### config.mk
export PLATFORM = ihp-sg13g2
export DESIGN_NAME = serial_adder
export DESIGN_NICKNAME = d
export VERILOG_FILES = /design/src/rtl/serial_adder.sv
export SDC_FILE = /design/constraint.sdc
export NUM_CORES = 1
export LEC_CHECK = 0
export CORE_MARGIN = 20
export CORE_UTILIZATION = 55
export CTS_CLUSTER_SIZE = 4
export DETAILED_ROUTE_END_ITERATION = 8
export DONT_BUFFER_PORTS = 1
export PLACE_DENSITY = 0.74
export REMOVE_ABC_BUFFERS = 1
export SKIP_CTS_REPAIR_TIMING = 1
export SLEW_MARGIN = 20
export SYNTH_ARGS = -nofsm -noshare
export SYNTH_HDL_FRONTEND = slang
export SYNTH_HIERARCHICAL = 1
export SYNTH_SLANG_ARGS = --single-unit
### constraint.sdc
create_clock -name clk -period 1.7 [get_ports clk]
set_clock_uncertainty 0.15 [all_clocks]
set_input_delay 0.255 -clock clk [delete_from_list [all_inputs] [get_ports clk]]
set_output_delay 0.255 -clock clk [all_outputs]
set_load 0.01 [all_outputs]
### src/rtl/serial_adder.sv
// Bit-serial WIDTH-bit adder: one full-adder cell, LSB first, valid/ready in and out.
// Define SERIAL_ADDER_OVF_EN to add the registered signed-overflow output `ovf`.

module adder1_1 (
    input  logic a,
    input  logic b,
    input  logic ci,
    output logic s,
    output logic co
);

    assign s  = a ^ b ^ ci;
    assign co = (a & b) | (ci & (a ^ b));

endmodule

module serial_adder #(
    parameter int WIDTH = 8
) (
    input  logic             clk,
    input  logic             rst_n,
    input  logic             in_valid,
    output logic             in_ready,
    input  logic [WIDTH-1:0] a,
    input  logic [WIDTH-1:0] b,
    input  logic             cin,
    output logic             out_valid,
    input  logic             out_ready,
    output logic [WIDTH-1:0] sum,
`ifdef SERIAL_ADDER_OVF_EN
    output logic             ovf,
`endif
    output logic             cout
);

    localparam int CW = $clog2(WIDTH + 1);
    localparam logic [CW-1:0] LAST = CW'(WIDTH - 1);

    typedef enum logic [1:0] {
        IDLE = 2'd0,
        RUN  = 2'd1,
        DONE = 2'd2
    } state_t;

    state_t           state;
    logic [WIDTH-1:0] a_sh;
    logic [WIDTH-1:0] b_sh;
    logic [WIDTH-1:0] sum_sh;
    logic [WIDTH-1:0] sum_nxt;
    logic             carry;
    logic [CW-1:0]    cnt;
    logic             s_bit;
    logic             c_bit;

    adder1_1 u_fa (
        .a  (a_sh[0]),
        .b  (b_sh[0]),
        .ci (carry),
        .s  (s_bit),
        .co (c_bit)
    );

    // New bit enters at the MSB so the LSB lands at bit 0 after WIDTH shifts.
    assign sum_nxt = (sum_sh >> 1) | (WIDTH'(s_bit) << (WIDTH - 1));

    assign in_ready  = (state == IDLE);
    assign out_valid = (state == DONE);

    always_ff @(posedge clk or negedge rst_n) begin
        if (!rst_n) begin
            state  <= IDLE;
            a_sh   <= '0;
            b_sh   <= '0;
            sum_sh <= '0;
            carry  <= 1'b0;
            cnt    <= '0;
            sum    <= '0;
            cout   <= 1'b0;
`ifdef SERIAL_ADDER_OVF_EN
            ovf    <= 1'b0;
`endif
        end else begin
            unique case (state)
                IDLE: begin
                    if (in_valid) begin
                        a_sh  <= a;
                        b_sh  <= b;
                        carry <= cin;
                        cnt   <= '0;
                        state <= RUN;
                    end
                end
                RUN: begin
                    a_sh   <= a_sh >> 1;
                    b_sh   <= b_sh >> 1;
                    sum_sh <= sum_nxt;
                    carry  <= c_bit;
                    cnt    <= cnt + CW'(1);
                    if (cnt == LAST) begin
                        sum   <= sum_nxt;
                        cout  <= c_bit;
`ifdef SERIAL_ADDER_OVF_EN
                        ovf   <= carry ^ c_bit;
`endif
                        state <= DONE;
                    end
                end
                DONE: begin
                    if (out_ready) begin
                        state <= IDLE;
                    end
                end
                default: state <= IDLE;
            endcase
        end
    end

endmodule

==> Word-level counts from Yosys, hierarchy flattened <==
Cells that the tools add are included.
{ "word_totals": {"out_inout_bits": 11, "romBits": 0, "in_bits": 21, "reg_bits": 40, "latch_bits": 0, "elab_cells": 38, "ram_bits": 0, "mem_count": 0} }
{ "op_classes": {"n_mul": 0, "reduce_logical": 5, "div_mod_pow": 0, "n_shift": 0, "add_sub_neg": 1, "n_mux": 12, "n_bitwise": 6, "order_cmp": 0, "eq_ne": 6} }
{ "ops": {"columns": ["op", "n"], "rows": [
  ["8-bit one-hot mux with 2 select lines", 2],
  ["8-bit 2-to-1 mux", 2],
  ["7-bit by 8-bit OR with 8-bit output", 1],
  ["4-bit one-hot mux with 2 select lines", 1],
  ["2-bit 2-to-1 mux", 3],
  ["2-bit one-hot mux with 3 select lines", 1],
  ["4-bit by 1-bit adder with 4-bit output (second input constant)", 1],
  ["4-bit by 3-bit equality test with 1-bit output (second input constant)", 1],
  ["4-bit 2-to-1 mux", 1],
  ["2-bit inequality test (second input constant)", 2],
  ["2-bit AND reduction", 2],
  ["3-bit AND reduction", 1],
  ["1-bit AND", 2],
  ["2-bit by 1-bit equality test with 1-bit output (second input constant)", 1],
  ["2-bit equality test (second input constant)", 1],
  ["2-bit logical NOT", 1],
  ["2-bit by 1-bit inequality test with 1-bit output (second input constant)", 1],
  ["1-bit one-hot mux with 2 select lines", 1],
  ["2-bit nonzero test", 1],
  ["1-bit bitwise XOR", 2],
  ["1-bit 2-to-1 mux", 1],
  ["1-bit OR", 1]
]} }

==> Longest topological paths before layout <==
Gate-level depths: netlist (run 1).
{ "depth": {"ltp_word": 4, "depth_mapped": 5, "depth_no_buf": 4} }

==> Modules after synthesis <==
The synthesis (run 1) kept the hierarchy.
{ "modules_own_cells": {"columns": ["module", "area_per_inst_um2", "cells_per_inst", "n_inst", "seq_area_each_um2"], "rows": [
  ["serial_adder", 3182.5, 126, 1, 1910.6],
  ["adder1_1", 52.6, 5, 1, 0.0]
]} }

==> Worst setup path after synthesis (run 1) <==
Ideal clock, no wire load.
{ "synth_path": {"path_type": "register to register", "start": "reg state[1]", "end": "reg sum[7]", "path_buffers": 2, "t_required_ps": 1428, "arrival_time_ps": 815, "setup_slack_ps": 613, "period_less_slack_ps": 1087, "stages_incl_launch_ff": 6, "setup_ps": 122, "cell_sequence": "dfrbpq_1 > nand2b_2 > buf_8 > nor3_2 > buf_8 > mux2_1"} }
{ "synth_via": {"elab_chain_len": 2} }
{ "synth_rtl": {"columns": ["item", "line_no", "text"], "rows": [
  ["from (decl)", "45", "state_t state;"],
  ["from (signal assigned)", "71", "state <= IDLE;"],
  ["from (signal assigned)", "90", "state <= RUN;"],
  ["from (signal assigned)", "105", "state <= DONE;"],
  ["2-bit by 1-bit equality test with 1-bit output", "83", "unique case (state)"],
  ["2-bit AND reduction (no source line)", null, null],
  ["to (signal assigned)", "100", "sum <= sum_nxt;"],
  ["to (decl)", "29", "output logic [WIDTH-1:0] sum,"]
]} }
No other way between the ends.
A chain may end at the register's enable or synchronous reset.

==> results.yml, run 1 <==
global_routing:
  grt_pass1_wl_microns: 7460
  antenna_found_initial: 0
  grt_pass1_vias: 1083
  gr-usage-all-layers_pct: 5.16
  grt.overflow.total: 0
  grt_max_degree: 40
synthesis:
  synthCells: 131
  synth_commonest_cells: "mux2_1, dfrbpq_1, inv_1"
  synth_seq_area_share_pct: 59.1
  netlist_area_sq_um: 3240
  syn_area_per_cell_sq_um: 24.7
  synth_area_leaders: "dfrbpq_1, mux2_1, buf_8"
  yosys.area.top_type: "dfrbpq_1"
  yosysUniqueCellTypes: 19
  ys_ff_latch: 39
  synth_ff_type: "dfrbpq_1"
  synth_most_common_cell: "mux2_1"
  yosysWarnings: 4
  yosysTopAreaCellShare_pct: 59.1
pwr:
  netSwitchingFraction_pct: 21.8
  combPwrFrac_pct: 27.0
  p_sw_mw: 0.729
  intPower_mw: 2.61
  vdd.ir_drop.worst_v: 0.00679
  p_leak_nw: 152
  clkPwrFrac_pct: 11.6
  power_density_nw_per_um2: 989
  seqPwrFrac_pct: 61.3
min_path:
  min-delay-start: "b[7]"
  holdPathEnd: "b_sh[7]"
  hold_path.class: "primary input to flop"
  whs_path_depth: 2
floorplanning:
  num_rows: 19
  n_tap_cell: 0
  initial_core_util_pct: 59.0
  fp.dieH_microns: 117
  die-area_sq_um: 13600
  boundaryPins: 32
  die_x_microns: 117
  core_sq_um: 5480
clock_network:
  htreeDepth: 3
  root_buffer: "buf_4"
  cts_buffers: 9
  clk_latency_ns: 0.22
  cts_tree: "built"
  cts_sinks: 39
  cts_buffer_depth: 2
  clkTransAtPathRegs_ns: 0.04
worst_setup_path:
  cp-end-kind: "async pin"
  worstPathMaxFanout: 28
  r2r_setup_slack_ns: 0.39
  r2r_end: "sum[7]"
  critPathSlowestCell: "dlygate4sd3_1"
  path_delay_family: "buffers and inverters"
  required_ns: 1.45
  critPathMaxStageDelay_ns: 0.86
  worst-path-buf-inv: 1
  timing.rr.start: "state[1]"
  cp.arrival_ns: 1.12
  start_kind: "primary input"
  worstRegToRegCells: 4
  crit_type: "primary input to async pin"
  crit_path_cell_trace: "dlygate4sd3_1"
route:
  avgRoutedWirePerCell_microns: 32.3
  vias: 972
  drtIter0Drc: 52
  drc_errors: 0
  dr.pass1.iters: 4
  vias_per_cell: 6.61
  drt_wl_total_microns: 4740
  drtAntennaViolNets: 0
sta:
  grt_setup_unrepaired: "no"
  fmax_mhz: 731
  finalSetupTns_ns: 0
  finalHoldViolCount: 1
  relSlewSlack_pct: 70.0
  setup_viol: 0
  min_period_ns: 1.37
  tightest_slew_ns: 0.753
  slew_violations: 0
  drv_fanout: 2
  fin_crit_sh_pct: 80.5
  hold_ws_ns: -0.00180
finish:
  n_fill_cell: 267
  multi_input_area_sq_um: 1180
  finish.instance_area_sq_um: 3380
  syn2layout_area_growth_pct: 4.43
  layout-drive-gt1-share_pct: 8.16
  post-route-util_pct: 61.6
  antennaDiodeCount: 0
  regArea_sq_um: 1910
  final_nets: 169
run_status:
  violations: "negative hold slack, max-fanout violations"
  status: "finished, violations left"
place:
  dp_hpwl_microns: 3490
  gp_congestion: 0.493
  io_buffers: 0
  dpl-instance-area_sq_um: 3180
job:
  maxCapViolations: 0
-- layer usage --
layer | routed length (microns) | vias to the layer above | track usage [%]
Metal5 | 0 | - | 0
Metal4 | 7 | 0 | 0
Metal3 | 2130 | 4 | 8.25
Metal2 | 2610 | 451 | 13.0
Metal1 | - | 517 | -
-- cells by family (layout without fill, tap and decap cells) --
family	count (synthesis)	after routing	share of synthesized area (%)
muxes	48	48	26.9
DFF	39	39	59.1
and+or+nand+nor	19	19	5.38
buffers and inverters	12	28	4.54
AOI/OAI and AO/OA	11	11	3.20
xor gates and xnor gates	2	2	0.897
-- flip-flops by register name, indices dropped and copies added, names as in the netlist --
register	count
a_sh	8
b_sh	8
sum	8
sum_sh	7
cnt	4
state	2
carry	1
cout	1
-- how the worst max path moves through the flow --
stage                         from        end  slack (ns)  depth (start not counted)
after floorplan           state[1]     sum[7]        0.22                          3
after global placement    state[1]     sum[6]        0.47                          4
after detailed placement  state[1]     sum[7]        0.39                          4
after global routing         rst_n    b_sh[2]        0.28                          1
after CTS                 state[1]     sum[7]        0.39                          4
final                        rst_n  sum_sh[7]        0.33                          1
-- layout make-up --
cell class	count	area share (%)
sequential	39	56.6
multi-input combinational	80	34.9
clock buffer	9	3.87
timing repair buffer	11	3.44
inverter	7	1.13
clock inverter	1	0.161
-- cells in the final DEF (no fill, tap or decap) --
| cell type | n |
|---|---|
| nand3_1 | 3 |
| nor2b_1 | 1 |
| dlygate4sd3_1 | 4 |
| dfrbpq_1 | 39 |
| nand2b_1 | 2 |
| inv_1 | 8 |
| a21o_1 | 1 |
| a21oi_1 | 5 |
| xnor2_1 | 2 |
| buf_1 | 7 |
| buf_4 | 9 |
| nor3_2 | 1 |
| nor2_2 | 1 |
| nand2_1 | 2 |
| o21ai_1 | 5 |
| or2_1 | 2 |
| nor2_1 | 5 |
| nand2b_2 | 1 |
| nor3_1 | 1 |
| mux2_1 | 48 |
-- power by group through the flow --
stage / Clock (mW) / Combinational (mW) / Sequential (mW)
global placement: 0 / 0.857 / 2.06
detailed placement: 0 / 0.887 / 2.08
global route: 0.432 / 0.992 / 2.10
CTS: 0.401 / 0.896 / 2.06
floorplan: 0 / 0.761 / 2.00
finish: 0.389 / 0.903 / 2.05
-- stage by stage --
step                instances  total power, mW  setup slack, ns
finish                    147             3.34            0.332
global route              147             3.52            0.279
CTS                       143             3.36            0.389
detailed placement        133             2.96            0.391
global placement          133             2.91            0.468
floorplan                 126             2.76            0.216
No activity file was read; power rests on OpenSTA's default activity.
==> run 2, diff against run 1 <==
ABC_AREA = 1   (was default)
clock period = 1.3 ns   (was 1.7 ns; I/O delays follow)
==> results.yml, run 2 <==
sta:
  tightest_slew_ns: 0.288
  min_period_ns: 1.17
  relSlewSlack_pct: 88.5
  grt_setup_unrepaired: "no"
  fin_crit_sh_pct: 89.9
  setup_viol: 0
  drv_fanout: 1
  slew_violations: 0
  fmax_mhz: 856
  finalHoldViolCount: 0
finish:
  post-route-util_pct: 61.8
  finish.instance_area_sq_um: 3680
  final_common_cell: "nand2_1"
  syn2layout_area_growth_pct: 7.31
  final_cell_mix: "nand2_1, dfrbpq_1, nor2_1"
  top_regs: "a_sh (8), b_sh (8), sum (8)"
  antennaDiodeCount: 0
  final_nets: 258
  n_fill_cell: 301
  layout-drive-gt1-share_pct: 8.05
place:
  io_buffers: 0
  dp_hpwl_microns: 4110
  dpl-instance-area_sq_um: 3390
  gp_congestion: 0.498
route:
  avgRoutedWirePerCell_microns: 22.8
  vias_per_cell: 5.83
  metal2Wirelength_microns: 3140
  metal3_length_microns: 2190
  route.metal4.wl_microns: 53
  drt_wl_total_microns: 5380
  drtIter0Drc: 80
  vias: 1377
  drc_errors: 0
  dr.pass1.iters: 4
  drtAntennaViolNets: 0
floorplanning:
  boundaryPins: 32
  die-area_sq_um: 14100
  fp.dieH_microns: 119
  num_rows: 20
  n_tap_cell: 0
  initial_core_util_pct: 57.6
  core_sq_um: 5950
  die_x_microns: 119
synthesis:
  syn_area_per_cell_sq_um: 15.9
  synth_ff_type: "dfrbpq_1"
  yosysTopAreaCellShare_pct: 55.8
  ys_ff_latch: 39
  yosys.area.top_type: "dfrbpq_1"
  netlist_area_sq_um: 3430
  synthCells: 215
  synth_commonest_cells: "nand2_1, dfrbpq_1, nor2_1"
  yosysUniqueCellTypes: 20
  synth_seq_area_share_pct: 55.8
  yosysWarnings: 4
  synth_most_common_cell: "nand2_1"
  synth_area_leaders: "dfrbpq_1, nand2_1, nand3b_1"
worst_setup_path:
  crit_type: "flop to flop"
  cp-end-kind: "flop"
  start_kind: "flop"
  required_ns: 1.25
  worstRegToRegCells: 6
  cp.arrival_ns: 1.12
  worstPathMaxFanout: 8
clock_network:
  root_buffer: "buf_4"
  cts_sinks: 39
  htreeDepth: 3
  clkTransAtPathRegs_ns: 0.04
  cts_tree: "built"
  cts_buffer_depth: 2
  clk_latency_ns: 0.22
  cts_buffers: 9
global_routing:
  grt_pass1_wl_microns: 8630
  gr-usage-all-layers_pct: 5.66
  grt_pass1_vias: 1372
  grt.overflow.total: 0
  grt_max_degree: 40
  antenna_found_initial: 0
pwr:
  p_leak_nw: 164
  power_density_nw_per_um2: 1220
  vdd.ir_drop.worst_v: 0.00729
min_path:
  whs_path_depth: 4
  hold_path.class: "primary input to flop"
run_status:
  status: "finished, violations left"
  violations: "max-fanout violations"
job:
  maxCapViolations: 0
[run 2: cell count changes after synthesis, sizes merged, moves of 2 or more]
cell	change
nand2	+65
mux2	-47
nor2	+16
nand3b	+13
nand2b	+12
nand3	+11
inv	+9
buf	+5
o21ai	+5
or2	-2
[run 2: final timing paths]
check | end | slack (ns) | from
setup / recovery | sum[1] | 0.13 | state[0]
hold reg to reg | b_sh[2] | 0.15 | b_sh[2]
max in group asynchronous | sum[7] | 0.93 | rst_n
hold / removal | a_sh[6] | 0.002 | a[6]
setup reg to reg | sum[1] | 0.13 | state[0]
min in group asynchronous | a_sh[4] | 0.03 | rst_n
[run 2: area by class of cell]
cell class                 instances  area, sq um  area share (%)
multi-input combinational        150         1280            34.8
inverter                          16         99.8            2.71
sequential                        39         1910            52.0
timing repair buffer              21          249            6.76
clock buffer                       9          131            3.55
clock inverter                     1         5.44           0.148
[run 2: per-layer routing]
layer / GRT usage [%] / vias to the layer above / part of all wire (%)
Metal5: 0 / - / 0
Metal4: 0 / 0 / 0.99
Metal3: 7.96 / 14 / 41
Metal2: 15.7 / 614 / 58
Metal1: - / 749 / -
[run 2: cells by family (layout without fill, tap and decap cells)]
| logic type | Yosys count | in the layout | synth area share (%) |
|---|---|---|---|
| mux | 1 | 1 | 0.530 |
| flops | 39 | 39 | 55.8 |
| compound gates | 16 | 16 | 4.40 |
| xor+xnor | 1 | 1 | 0.424 |
| simple gates | 132 | 132 | 32.0 |
| buf+inv | 26 | 47 | 6.83 |
[run 2: stage by stage]
stage	setup slack (ns)	total power, mW	instances	hold WS [ns]	setup TNS, ns
floorplan	-0.0510	3.56	205	0.122	-0.480
global placement	0.222	3.88	219	0.134	0
detailed placement	0.123	3.96	219	0.135	0
CTS	0.105	4.48	229	-0.0746	0
global route	0.0336	4.77	236	-0.00155	0
finish	0.131	4.48	236	0.00157	0
[run 2: worst max-delay path: stages (launching register included)]
cell,delay (ns)
dfrbpq_1,0.24
nand2_2,0.15
inv_4,0.06
nand3_1,0.18
buf_2,0.17
nand2_1,0.04
nand2_1,0.05
[run 2: where the power goes]
group / internal (mW) / switching (mW)
registers: 2.43 / 0.245
logic: 0.535 / 0.761
clock network: 0.256 / 0.254
